$ cat config.mk
export PLATFORM = asap7
export DESIGN_NAME = mem_arbiter
export DESIGN_NICKNAME = d
export VERILOG_FILES = /design/src/rtl/mem_arbiter_pkg.sv /design/src/rtl/mem_arbiter_rr_arb2.sv /design/src/rtl/mem_arbiter.sv
export SDC_FILE = /design/constraint.sdc
export NUM_CORES = 1
export LEC_CHECK = 0
export CORE_MARGIN = 0.5
export CORE_UTILIZATION = 55
export CORNER = TC
export CTS_CLUSTER_SIZE = 16
export DETAILED_ROUTE_END_ITERATION = 8
export DONT_BUFFER_PORTS = 1
export PLACE_DENSITY_LB_ADDON = 0.25
export SYNTH_ARGS = -nofsm -noshare
export SYNTH_HDL_FRONTEND = slang
export SYNTH_SLANG_ARGS = --single-unit
$ cat constraint.sdc
# times in ps, capacitances in fF
create_clock -name clock -period 390 [get_ports clock]
set_clock_uncertainty 20 [all_clocks]
set_input_delay 39 -clock clock [delete_from_list [all_inputs] [get_ports clock]]
set_output_delay 39 -clock clock [all_outputs]
set_load 3 [all_outputs]
$ cat src/rtl/mem_arbiter_pkg.sv
// rtl/mem_arbiter_pkg.sv - shared types and constants for the two-port memory arbiter
package mem_arbiter_pkg;

    localparam int ADDR_W_DEF = 8;
    localparam int DATA_W_DEF = 32;
    localparam int DEPTH_DEF  = 128;

    // Bit positions of the two requesters in request/grant vectors
    localparam int PORT_I = 0;
    localparam int PORT_D = 1;

    typedef enum logic [1:0] {
        ST_IDLE  = 2'd0,
        ST_ISSUE = 2'd1,
        ST_RESP  = 2'd2
    } state_t;

endpackage

$ cat src/rtl/mem_arbiter_rr_arb2.sv
// rtl/mem_arbiter_rr_arb2.sv - two-way round-robin selector with one-hot grant
module rr_arb2
    import mem_arbiter_pkg::*;
(
    input  logic [1:0] req,
    input  logic       rr,
    output logic [1:0] grant
);

    // A lone requester wins outright; on contention rr picks instruction (1) or data (0)
    always_comb begin
        grant = 2'b00;
        if (req[PORT_I] && req[PORT_D]) begin
            grant = rr ? (2'b01 << PORT_I) : (2'b01 << PORT_D);
        end else begin
            grant = req;
        end
    end

endmodule

$ cat src/rtl/mem_arbiter.sv
// rtl/mem_arbiter.sv - arbitrates instruction-fetch and data ports onto one memory
module mem_arbiter
    import mem_arbiter_pkg::*;
#(
    parameter int ADDR_W = ADDR_W_DEF,
    parameter int DATA_W = DATA_W_DEF,
    parameter int DEPTH  = DEPTH_DEF
) (
    input  logic              clock,
    input  logic              reset,
    input  logic              i_req,
    input  logic [ADDR_W-1:0] i_addr,
    output logic              i_ack,
    output logic [DATA_W-1:0] i_rdata,
    output logic              i_err,
    input  logic              d_req,
    input  logic              d_we,
    input  logic [ADDR_W-1:0] d_addr,
    input  logic [DATA_W-1:0] d_wdata,
    output logic              d_ack,
    output logic              d_err,
    output logic [DATA_W-1:0] d_rdata,
    output logic              mem_read,
    output logic              mem_write,
    output logic [ADDR_W-1:0] mem_addr,
    output logic [DATA_W-1:0] mem_wdata,
    input  logic [DATA_W-1:0] mem_rdata,
    output logic              busy
);

    state_t state_q;
    state_t state_d;
    logic   rr_q;
    logic [1:0] req_vec;
    logic [1:0] grant;
    logic   grant_en;
    logic   win_d;
    logic [ADDR_W-1:0] sel_addr;
    logic   sel_we;
    logic   sel_err;
    logic   lat_port_d;
    logic   lat_we;
    logic   lat_err;
    logic   resp;
    logic   rd_ok;

    assign req_vec[PORT_I] = i_req;
    assign req_vec[PORT_D] = d_req;

    rr_arb2 u_rr_arb2 (
        .req   (req_vec),
        .rr    (rr_q),
        .grant (grant)
    );

    // Requests only count in IDLE; the winner's fields are picked from its own port
    assign grant_en = (state_q == ST_IDLE) && (|grant);
    assign win_d    = grant[PORT_D];
    assign sel_addr = win_d ? d_addr : i_addr;
    assign sel_we   = win_d & d_we;
    assign sel_err  = 32'(sel_addr) >= 32'(DEPTH);

    // State register
    always_ff @(posedge clock or posedge reset) begin
        if (reset) begin
            state_q <= ST_IDLE;
        end else begin
            state_q <= state_d;
        end
    end

    // Next state: fixed IDLE -> ISSUE -> RESP -> IDLE walk once a request is taken
    always_comb begin
        state_d = state_q;
        case (state_q)
            ST_IDLE:  if (grant_en) state_d = ST_ISSUE;
            ST_ISSUE: state_d = ST_RESP;
            ST_RESP:  state_d = ST_IDLE;
            default:  state_d = ST_IDLE;
        endcase
    end

    // Latch the winning request, launch its strobe and steer rr away from the winner
    always_ff @(posedge clock or posedge reset) begin
        if (reset) begin
            rr_q       <= 1'b0;
            lat_port_d <= 1'b0;
            lat_we     <= 1'b0;
            lat_err    <= 1'b0;
            mem_read   <= 1'b0;
            mem_write  <= 1'b0;
            mem_addr   <= '0;
            mem_wdata  <= '0;
        end else begin
            mem_read  <= 1'b0;
            mem_write <= 1'b0;
            if (grant_en) begin
                rr_q       <= win_d;
                lat_port_d <= win_d;
                lat_we     <= sel_we;
                lat_err    <= sel_err;
                mem_addr   <= sel_addr;
                mem_wdata  <= sel_we ? d_wdata : '0;
                mem_read   <= !sel_we && !sel_err;
                mem_write  <= sel_we && !sel_err;
            end
        end
    end

    assign resp  = (state_q == ST_RESP);
    assign rd_ok = resp && !lat_we && !lat_err;

    // Outputs: only the latched winner acks in RESP; read data passes through for good reads
    always_comb begin
        busy    = (state_q != ST_IDLE);
        i_ack   = resp && !lat_port_d;
        d_ack   = resp && lat_port_d;
        i_err   = resp && !lat_port_d && lat_err;
        d_err   = resp && lat_port_d && lat_err;
        i_rdata = (rd_ok && !lat_port_d) ? mem_rdata : '0;
        d_rdata = (rd_ok && lat_port_d) ? mem_rdata : '0;
    end

endmodule
$ cat asap7_excerpts/config.mk
# Excerpt of asap7/config.mk
# A value set with ?= is a default, which the design's own settings replace.
export DONT_USE_CELLS          = *x1p*_ASAP7* *xp*_ASAP7*
export DONT_USE_CELLS          += SDF* ICG*
export PLACE_DENSITY ?= 0.60
export MIN_ROUTING_LAYER       ?= M2
export MIN_CLK_ROUTING_LAYER   ?= M4
export MAX_ROUTING_LAYER       ?= M7
$ cat asap7_excerpts/tech.lef
# Excerpt of asap7/lef/asap7_tech_1x_201209.lef
LAYER M1
  TYPE ROUTING ;
  DIRECTION VERTICAL ;
  PITCH 0.036 ;
  WIDTH 0.018 ;
END M1
LAYER M2
  TYPE ROUTING ;
  DIRECTION HORIZONTAL ;
  WIDTH 0.018 ;
  PITCH 0.045 0.036 ;
END M2
LAYER M3
  TYPE ROUTING ;
  DIRECTION VERTICAL ;
  PITCH 0.036 ;
  WIDTH 0.018 ;
END M3
LAYER M4
  TYPE ROUTING ;
  DIRECTION HORIZONTAL ;
  PITCH 0.048 ;
  WIDTH 0.024 ;
END M4
LAYER M5
  TYPE ROUTING ;
  DIRECTION VERTICAL ;
  PITCH 0.048 ;
  WIDTH 0.024 ;
END M5
LAYER M6
  TYPE ROUTING ;
  DIRECTION HORIZONTAL ;
  PITCH 0.064 ;
  WIDTH 0.032 ;
END M6
LAYER M7
  TYPE ROUTING ;
  DIRECTION VERTICAL ;
  PITCH 0.064 ;
  WIDTH 0.032 ;
  TYPE ROUTING ;
  DIRECTION VERTICAL ;
END M7
# Excerpt of asap7/lef/asap7sc7p5t_28_R_1x_220121a.lef
SITE asap7sc7p5t
  CLASS CORE ;
  SIZE 0.054 BY 0.270 ;
END asap7sc7p5t
$ cat asap7_excerpts/setRC.tcl
# Excerpt of asap7/setRC.tcl
# kohm/um and fF/um, for estimates until the routed wires are extracted.
set_layer_rc -layer M2 -resistance 4.62311E-02 -capacitance 1.84542E-01
set_layer_rc -layer M3 -resistance 3.63251E-02 -capacitance 1.53955E-01
set_layer_rc -layer M4 -resistance 2.03083E-02 -capacitance 1.89434E-01
set_layer_rc -layer M5 -resistance 1.93005E-02 -capacitance 1.71593E-01
set_layer_rc -layer M6 -resistance 1.18619E-02 -capacitance 1.76146E-01
set_layer_rc -layer M7 -resistance 1.25311E-02 -capacitance 1.47030E-01
set_wire_rc -signal -resistance 3.23151E-02 -capacitance 1.73323E-01
set_wire_rc -clock -resistance 5.13971E-02 -capacitance 1.44549E-01
$ cat asap7_excerpts/cells.lib
/* Parts of the Liberty data used for synthesis and timing (excerpt, values as in the source). It
   holds, for a selection of cell families, the type with the most total area after synthesis of run
   1. It also covers part of the worst setup path after synthesis of run 1. Some of that path's arcs
   have their delay table, with only the index points near the path's slews and loads. The other
   tables are samples, cut to their first index points. Units and nominal conditions, the same in
   each file, are given once. Everything else is left out. */
/* asap7/lib/NLDM/asap7sc7p5t_AO_RVT_TT_nldm_211120.lib.gz */
library (asap7sc7p5t_AO_RVT_TT_nldm_211120) {
  delay_model : table_lookup;
  capacitive_load_unit (1,ff);
  leakage_power_unit : "1pW";
  time_unit : "1ps";
  voltage_unit : "1V";
  nom_temperature : 25;
  nom_voltage : 0.7;
  operating_conditions (PVT_0P7V_25C) {
    process : 1;
    temperature : 25;
    voltage : 0.7;
  }
  cell (AO22x2_ASAP7_75t_R) {
    area : 0.1458;
    leakage_power () {
      value : 189.949;
    }
    pin (Y) {
      direction : output;
      function : "(A1 * A2) + (B1 * B2)";
    }
    pin (A1) {
      direction : input;
      capacitance : 0.510194;
    }
    pin (A2) {
      direction : input;
      capacitance : 0.558678;
    }
    pin (B1) {
      direction : input;
      capacitance : 0.546109;
    }
    pin (B2) {
      direction : input;
      capacitance : 0.584891;
    }
  }
}
/* asap7/lib/NLDM/asap7sc7p5t_INVBUF_RVT_TT_nldm_220122.lib.gz */
library (asap7sc7p5t_INVBUF_RVT_TT_nldm_211120) {
  lu_table_template (delay_template_7x7_x1) {
    variable_1 : input_net_transition;
    variable_2 : total_output_net_capacitance;
  }
  cell (BUFx3_ASAP7_75t_R) {
    area : 0.08748;
    pin (Y) {
      direction : output;
      function : "A";
      timing () {
        related_pin : "A";
        timing_sense : positive_unate;
        timing_type : combinational;
        cell_rise (delay_template_7x7_x1) {
          index_1 ("10, 20, 40, 80");
          index_2 ("2.88, 5.76, 11.52");
          values ( \
            "19.5031, 23.7218, 31.6066", \
            "22.7706, 26.961, 34.7612", \
            "28.069, 32.3295, 40.228", \
            "35.2581, 39.5581, 47.4627" \
          );
        }
      }
    }
    pin (A) {
      direction : input;
      capacitance : 0.62959;
    }
  }
  cell (INVx1_ASAP7_75t_R) {
    area : 0.04374;
    leakage_power () {
      value : 51.1588;
    }
    pin (Y) {
      direction : output;
      function : "!A";
      timing () {
        related_pin : "A";
        timing_sense : negative_unate;
        timing_type : combinational;
        cell_rise (delay_template_7x7_x1) {
          index_1 ("20, 40");
          index_2 ("1.44, 2.88");
          values ( \
            "15.2686, 21.1646", \
            "20.6986, 28.2361" \
          );
        }
      }
    }
    pin (A) {
      direction : input;
      capacitance : 0.619928;
    }
  }
}
/* asap7/lib/NLDM/asap7sc7p5t_OA_RVT_TT_nldm_211120.lib.gz */
library (asap7sc7p5t_OA_RVT_TT_nldm_211120) {
  cell (OA22x2_ASAP7_75t_R) {
    area : 0.1458;
    leakage_power () {
      value : 190.833;
    }
    pin (Y) {
      direction : output;
      function : "(A1 * B1) + (A1 * B2) + (A2 * B1) + (A2 * B2)";
    }
    pin (A1) {
      direction : input;
      capacitance : 0.547235;
    }
    pin (A2) {
      direction : input;
      capacitance : 0.585863;
    }
    pin (B1) {
      direction : input;
      capacitance : 0.500152;
    }
    pin (B2) {
      direction : input;
      capacitance : 0.554659;
    }
  }
}
/* asap7/lib/NLDM/asap7sc7p5t_SEQ_RVT_TT_nldm_220123.lib */
library (asap7sc7p5t_SEQ_RVT_TT_nldm_220123) {
  lu_table_template (delay_template_7x7) {
    variable_1 : input_net_transition;
    variable_2 : total_output_net_capacitance;
  }
  power_lut_template (passive_power_template_7x1) {
    variable_1 : input_transition_time;
  }
  cell (DFFASRHQNx1_ASAP7_75t_R) {
    area : 0.37908;
    leakage_power () {
      value : 288.555;
    }
    pin (QN) {
      direction : output;
      function : "IQN";
      timing () {
        related_pin : "CLK";
        timing_sense : non_unate;
        timing_type : rising_edge;
        cell_fall (delay_template_7x7) {
          index_1 ("5, 10");
          index_2 ("1.44, 2.88");
          values ( \
            "58.133, 67.2161", \
            "59.8579, 68.9454" \
          );
        }
      }
    }
    pin (CLK) {
      direction : input;
      capacitance : 0.462899;
      internal_power () {
        when : "(!D * !RESETN * !SETN * !QN)";
        rise_power (passive_power_template_7x1) {
          index_1 ("5, 10");
          values ( \
            "0.267014, 0.264108" \
          );
        }
      }
    }
    pin (D) {
      direction : input;
      capacitance : 0.561679;
    }
    pin (RESETN) {
      direction : input;
      capacitance : 0.73979;
    }
    pin (SETN) {
      direction : input;
      capacitance : 1.07945;
    }
    ff (IQN,IQNN) {
      clear : "!SETN";
      clocked_on : "CLK";
      next_state : "!D";
      preset : "!RESETN";
    }
  }
}
/* asap7/lib/NLDM/asap7sc7p5t_SIMPLE_RVT_TT_nldm_211120.lib.gz */
library (asap7sc7p5t_SIMPLE_RVT_TT_nldm_211120) {
  lu_table_template (delay_template_7x7_x1) {
    variable_1 : input_net_transition;
    variable_2 : total_output_net_capacitance;
  }
  cell (AND2x2_ASAP7_75t_R) {
    area : 0.08748;
    leakage_power () {
      value : 149.786;
    }
    pin (Y) {
      direction : output;
      function : "(A * B)";
      timing () {
        related_pin : "B";
        timing_sense : positive_unate;
        timing_type : combinational;
        cell_rise (delay_template_7x7_x1) {
          index_1 ("10, 20, 40");
          index_2 ("1.44, 2.88, 5.76, 11.52");
          values ( \
            "21.042, 24.6474, 30.9179, 42.684", \
            "24.0901, 27.6689, 33.958, 45.7099", \
            "29.1856, 32.8519, 39.2134, 50.9233" \
          );
        }
      }
    }
    pin (A) {
      direction : input;
      capacitance : 0.483326;
    }
    pin (B) {
      direction : input;
      capacitance : 0.526322;
    }
  }
  cell (AND4x2_ASAP7_75t_R) {
    area : 0.11664;
    pin (Y) {
      direction : output;
      function : "(A * B * C * D)";
      timing () {
        related_pin : "D";
        timing_sense : positive_unate;
        timing_type : combinational;
        cell_rise (delay_template_7x7_x1) {
          index_1 ("5, 10, 20, 40");
          index_2 ("2.88, 5.76");
          values ( \
            "40.578, 48.2422", \
            "41.5265, 49.1926", \
            "43.1163, 50.7862", \
            "45.8647, 53.5304" \
          );
        }
      }
    }
    pin (A) {
      direction : input;
      capacitance : 0.594102;
    }
    pin (B) {
      direction : input;
      capacitance : 0.551155;
    }
    pin (C) {
      direction : input;
      capacitance : 0.548683;
    }
    pin (D) {
      direction : input;
      capacitance : 0.565816;
    }
  }
}
## Use of the excerpt's cells after synthesis of run 1

Cells by type:

| cell type | count | area (sq um) |
|---|---|---|
| DFFASRHQNx1 | 46 | 17.438 |
| AND2x2 | 75 | 6.561 |
| AO22x2 | 30 | 4.374 |
| INVx1 | 50 | 2.187 |
| OA22x2 | 8 | 1.166 |
| BUFx3 | 10 | 0.875 |
| AND4x2 | 2 | 0.233 |
| other types (16) | 33 | 3.062 |
| total | 254 | 35.896 |

## Cell delays on the worst setup path before layout of run 1

OpenSTA, ideal clock, no wires.

- Path type: reg2out
- Clock arrival at the launching flip-flop: 0.0 ps

Arc by arc:

| cell type | pins | transitions | input transition (ps) | load (fF) | cell delay (ps) | output arrival (ps) |
|---|---|---|---|---|---|---|
| DFFASRHQNx1 | CLK to QN | rise to fall | 0.0 | 1.62 | 57.5 | 57.5 |
| INVx1 | A to Y | fall to rise | 29.1 | 2.55 | 22.9 | 80.4 |
| AND2x2 | A to Y | rise to rise | 28.8 | 1.13 | 24.1 | 104.5 |
| AND4x2 | D to Y | rise to rise | 11.6 | 2.94 | 41.9 | 146.4 |
| BUFx3 | A to Y | rise to rise | 24.0 | 5.26 | 27.3 | 173.7 |
| AND2x2 | B to Y | rise to rise | 19.8 | 3.00 | 27.9 | 201.6 |

- Arrival: 201.6 ps
- Required time: 331.0 ps
- Path slack: 129.4 ps

==> results of run 1 <==
layer usage:
| layer | up-vias | GRT usage (%) | share of wire, % |
|---|---|---|---|
| M2 | 1562 | 24.89 | 27 |
| M4 | 140 | 6.950 | 17 |
| M7 | - | 0 | 0 |
| M5 | 0 | 5.673 | 10 |
| M1 | 1099 | - | - |
| M6 | 0 | 0 | 0 |
| M3 | 389 | 23.56 | 46 |
flip-flops by register name, indices dropped and copies added, names as in the netlist:
name and cells:
mem_wdata 32, state_q 2, lat_port_d 1, mem_read 1, lat_we 1, mem_write 1, mem_addr 8
what timing repair did:
action,in CTS,in global routing
endpoints found under the hold margin,88,35
gates resized for setup,0,0
hold buffers,101,35
final timing paths:
check	to	depth (start not counted)	slack, ps	from
worst max-delay path	i_rdata[14]	4	25	state_q[1]$_DFFE_PP0P_
worst min-delay path	mem_wdata[25]$_DFFE_PP0P_	2	0.9	reset
worst max register to register	mem_write$_DFF_PP0_	6	54	state_q[0]$_DFFE_PP0P_
worst min register to register	state_q[1]$_DFFE_PP0P_	1	46	state_q[0]$_DFFE_PP0P_
max in group asynchronous	mem_wdata[4]$_DFFE_PP0P_	2	304	reset
min in group clock	lat_port_d$_DFFE_PP0P_	3	7	d_req
critical path, cell delays in order, from the launching register on:
cell and delay, ps:
DFFASRHQNx1 72, INVx1 25, AND2x2 25, AND4x2 77, AND2x2 43
cells in the final DEF, fill, tap and decap left out, types with 2 or more instances in the layout:
master / n
BUFx6f: 2
BUFx2: 142
DFFASRHQNx1: 46
AND4x2: 2
INVx1: 49
TIEHIx1: 46
AND2x2: 75
INVx2: 2
AO21x1: 10
AND3x1: 3
OA22x2: 8
AO22x2: 30
AO22x1: 2
OAI21x1: 2
power by group through the flow:
stage / clock network, uW / logic [uW] / registers (uW)
global placement: 0 / 281 / 229
CTS: 63.3 / 350 / 225
finish: 62.9 / 366 / 227
global route: 67.0 / 378 / 229
detailed placement: 0 / 282 / 230
floorplan: 0 / 271 / 227
final cells by class:
type                            instances  area, um2  area share, %
Clock buffer                            6     0.4374         0.8929
Clock inverter                          2     0.1604         0.3274
Inverter                               51      2.260          4.613
Multi-Input combinational cell        140      14.78          30.18
Sequential cell                        46      17.44          35.60
Tap cell                               58      1.691          3.452
Tie cell                               46      2.012          4.107
Timing Repair Buffer                  138      10.21          20.83
cells by family (layout without fill, tap and decap cells):
| family | Yosys count | after routing |
|---|---|---|
| and+or+nand+nor | 86 | 86 |
| other | 1 | 46 |
| DFF | 46 | 46 |
| buffers and inverters | 67 | 197 |
| AOI/OAI and AO/OA | 54 | 54 |
metrics by stage:
step	total power [uW]	cell area, um2	instances
6_report	655.2	48.99	487
3_3_place_gp	509.1	38.48	343
5_1_grt	673.4	48.99	487
3_5_place_dp	512.1	38.48	343
2_1_floorplan	497.2	37.86	299
4_1_cts	638.5	46.44	452
==> results.txt, run 1 <==
Status = completed
Area Growth Syn to Fin = 36.47%
Crit path launch type = flop
Final Cycle Share = 93.55%
WP data required = 331 ps
Global Route Usage Sum = 12.32%
RD Place Congestion = 0.5644
Routed Antenna Nets = 0
Final WS setup = 25.14 ps
Fin util = 78.29%
Worst Tran Pin Value = 205.6 ps
Post-synthesis compound-gate area fraction = 19.86%
Synth Instances = 254
Library cells used by synthesis = 23
Filler instances = 257
Switching share of power = 42.38%
Rows = 29
WL final = 960 um
Largest net degree at the start of global routing = 47
Worst-skew pair later-pin latency = 56 ps
Min Tclk post-route = 364.9 ps
Share of cells above drive strength 1 = 62.00%
Power Internal = 377.5 uW
Die ar. = 82.41 um2
Ports = 196
Dpl ws = 88.64 ps
Largest family of logic cells by synthesized area = simple AND/OR/NAND/NOR gates
Clock group share of total power = 9.6%
Max-slew violations = 0
Worst Hold Class = in2async
1st-iter DRT viols = 67
CTS tree = built
Nets = 513
RSZ-0062 raised after global routing = false
Max VDD drop = 3.280 mV
Flops & latches, synth = 46
Starting Density = 57.36%
Vias in the first global route = 2833
Routed wl M4 = 167 um
Post-synthesis simple-gate area fraction = 21.32%
Synth warnings = 1
Area contributors post-synth = DFFASRHQNx1 49%, AND2x2 18%, AO22x2 12%, INVx1 6.1%, OA22x2 3.2%
Ys flop type = DFFASRHQNx1
Power share of the combinational group = 55.8%
Most common cell in the synthesized netlist = AND2x2
Sequential power share = 34.6%
Remaining global-route overflow = 0
WL per Instance = 1.971 um
Clock sinks = 46
Post-synth top area share = 48.58%
Final TNS setup = 0 ps
Power density over the cells = 13370 mW/mm2
Worst-case clock buffer depth = 2
Post-CTS Setup Inserts = 0
Global-route wire length before repair = 1.249 mm
P_sw = 277.7 uW
Post-synthesis adder-cell area fraction = 0%
Clock transition at path regs = 43 ps
Largest area contributor in the netlist = DFFASRHQNx1
Vert. Die Dim = 9.078 um
Final hold slack = 0.8767 ps
Fin. Hold Viols = 0
P_leak = 0.03786 uW
Area share of xor/xnor cells in the synthesized design = 0%
Sequential-to-total area share from yosys stat = 48.58%
DR pass1 iterations = 4
# setup viols final = 0
DP HPWL = 571.8 um
M3 Wirelength = 440 um
Die W = 9.078 um
Arr. time, crit path = 306 ps
Root Driver = BUFx2
Max FO, Critical Path = 32
PortBufs = 0
Synth Area per Inst = 0.1413 um2
DRT M2 WL = 255 um
Vias per std cell = 6.550
Drc violations = 0
Ys async rst share = 100.0%
N_diodes = 0
Via count = 3190
Num CTS Buffers = 5
Worst rel slew slack = 35.76%
Setup crit end kind = output pin
F_max = 2741 MHz
Max H-tree Level = 2
Post-synth top cells = 75 x AND2x2, 50 x INVx1, 46 x DFFASRHQNx1
Synthesized area = 35.90 um2
Core area = 62.58 um2
WS Path Type = reg2out
Max Cap Viol = 0
Note: power is estimated with default switching activity, not from simulation.
==> run 2: changes to the inputs <==
Settings changed: CTS_BUF_LIST from default to BUFx8_ASAP7_75t_R BUFx16f_ASAP7_75t_R.
==> results.txt, run 2 (synthesis results as in run 1) <==
Vert. Die Dim = 9.078 um (unchanged)
N_diodes = 0 (unchanged)
Max FO, Critical Path = 32 (unchanged)
Commonest non-fill, non-tap cell in the layout = BUFx2
Setup crit end kind = output pin
Rows = 29 (unchanged)
Max VDD drop = 3.726 mV (+14%)
Starting Density = 57.36% (unchanged)
Worst path cell trace = INVx1, AND2x2, AND4x2, AND2x2
RSZ-0062 raised after global routing = false
Number of gates resized after cts = 0 (unchanged)
FF-to-FF Start = lat_port_d$_DFFE_PP0P_
Final Cycle Share = 89.24% (-4.3 points)
Worst Min Path Start = d_wdata[2]
Max reg flops = 32 (unchanged)
Ports = 196 (unchanged)
Most frequent cells in the layout = 85 x BUFx2, 75 x AND2x2, 50 x INVx1, 46 x DFFASRHQNx1, 46 x TIEHIx1
Share of cells above drive strength 1 = 56.61% (-5.4 points)
Drc violations = 0 (unchanged)
Hold path cells = 3
Nets = 462 (-9.9%)
Area Growth Syn to Fin = 27.46%
F_max = 2873 MHz (+4.8%)
Final Instance Area = 45.75 um2 (-6.6%)
WP data required = 331 ps (about the same)
DR pass1 iterations = 3 (-1)
Post-CTS Setup Inserts = 0 (unchanged)
Hold buffer count at cts = 85 (-16%)
Max H-tree Level = 2 (unchanged)
Clock transition at path regs = 19 ps (-24 ps)
Fin. Hold Viols = 0 (unchanged)
Placed cell count = 343 (unchanged)
RD Place Congestion = 0.5644 (unchanged)
Hold path endpoint = mem_wdata[2]$_DFFE_PP0P_
CP max stage delay = 77 ps (about the same)
Worst Hold Class = in2reg
Biggest register = mem_wdata
CP most frequent cell = AND2x2
Largest regs = mem_wdata: 32 flops, mem_addr: 8 flops, state_q: 2 flops
Worst rel slew slack = 37.85% (+2.1 points)
Routed Antenna Nets = 0 (unchanged)
Arr. time, crit path = 289 ps (-17 ps)
Status = completed
PortBufs = 0 (unchanged)
WL per Instance = 1.901 um (-3.5%)
Core area = 62.58 um2 (unchanged)
Worst-skew pair later-pin latency = 48 ps (-9 ps)
Clock sinks = 46 (unchanged)
Worst-case clock buffer depth = 2 (unchanged)
Cell Area, Placed = 38.48 um2 (unchanged)
Max Cap Viol = 0 (unchanged)
Vias in the first global route = 2742 (-3.2%)
Final WS setup = 41.95 ps (+16.81 ps)
Root Driver = BUFx8
Reg2Reg Depth = 5 (-1)
Buf/Inv on CP = 1 (unchanged)
Via count = 2860 (-10%)
Crit path max-delay family = simple AND/OR/NAND/NOR gates
Min Tclk post-route = 348.0 ps (-16.81 ps)
Largest net degree at the start of global routing = 47 (unchanged)
P_leak = 0.03505 uW (-7.4%)
Worst Tran Pin Value = 198.9 ps (-6.703 ps)
# setup viols final = 0 (unchanged)
Crit path launch type = flop
Vias per std cell = 6.560 (+0.14%)
R2r endpoint = mem_wdata[18]$_DFFE_PP0P_
1st-iter DRT viols = 52 (-22%)
Final Non-Filler Cells = 436 (-10%)
WL final = 829 um (-14%)
Die ar. = 82.41 um2 (unchanged)
Num CTS Buffers = 5 (unchanged)
Global Route Usage Sum = 12.04% (-0.29 points)
Final TNS setup = 0 ps (unchanged)
CTS tree = built
Global-route wire length before repair = 1.219 mm (-2.4%)
Die W = 9.078 um (unchanged)
Max-slew violations = 0 (unchanged)
Remaining global-route overflow = 0 (unchanged)
Power density over the cells = 14660 mW/mm2 (+9.6%)
DP HPWL = 571.8 um (unchanged)
Flop-to-flop setup slack = 70 ps (+15 ps)
CP max stage cell = AND4x2
Dpl ws = 88.64 ps (unchanged)
WS Path Type = reg2out
-- run 2: worst reg2reg max path: cells and delay by family, from the launching register on --
family	cells	stage delay [ps]
AOI/OAI and AO/OA	2	78
DFF	1	74
and+or+nand+nor	1	68
buffers and inverters	2	65
-- run 2: cell type report --
class,instances,area [um2]
tie cells,46,2.012
repair buffers,87,6.488
clock inverters,3,0.2041
well taps,58,1.691
flip-flops and latches,46,17.44
inverters,51,2.260
clock buffers,5,0.8748
multi-input cells,140,14.78
fillers,293,16.83
-- run 2: per-stage QoR --
stage | utilization (%) | hold WS (ps) | total power, uW
finish | 73.11 | 4.078 | 670.9
global route | 73.11 | 3.434 | 690.0
CTS | 73.11 | 3.506 | 666.4
detailed placement | 61.49 | 21.49 | 512.1
global placement | 61.49 | 21.31 | 509.1
floorplan | - | 20.82 | 497.2
-- run 2: power by group --
part | total [uW] | internal [uW] | switching, uW
clock network | 92.7 | 46.5 | 46.2
logic | 351 | 150 | 201
registers | 227 | 204 | 23.3
total | 671 | 400 | 271
-- run 2: worst max path at each step --
stage / depth (start not counted) / endpoint / from
after global routing: 4 / i_rdata[9] / state_q[1]$_DFFE_PP0P_
after floorplan: 5 / i_rdata[10] / state_q[1]$_DFFE_PP0P_
final: 4 / i_rdata[12] / state_q[1]$_DFFE_PP0P_
after CTS: 4 / i_rdata[27] / state_q[1]$_DFFE_PP0P_
after global placement: 5 / lat_port_d$_DFFE_PP0P_ / state_q[0]$_DFFE_PP0P_
after detailed placement: 5 / lat_port_d$_DFFE_PP0P_ / state_q[0]$_DFFE_PP0P_
-- run 2: per-layer routing --
| layer | track usage [%] | up-vias | part of all wire, % | wire length [um] |
|---|---|---|---|---|
| M1 | - | 997 | - | - |
| M2 | 24.19 | 1393 | 28 | 233 |
| M3 | 22.80 | 335 | 41 | 343 |
| M4 | 7.158 | 135 | 18 | 153 |
| M5 | 5.565 | 0 | 12 | 98 |
| M6 | 0 | 0 | 0 | 0 |
| M7 | 0 | - | 0 | 0 |
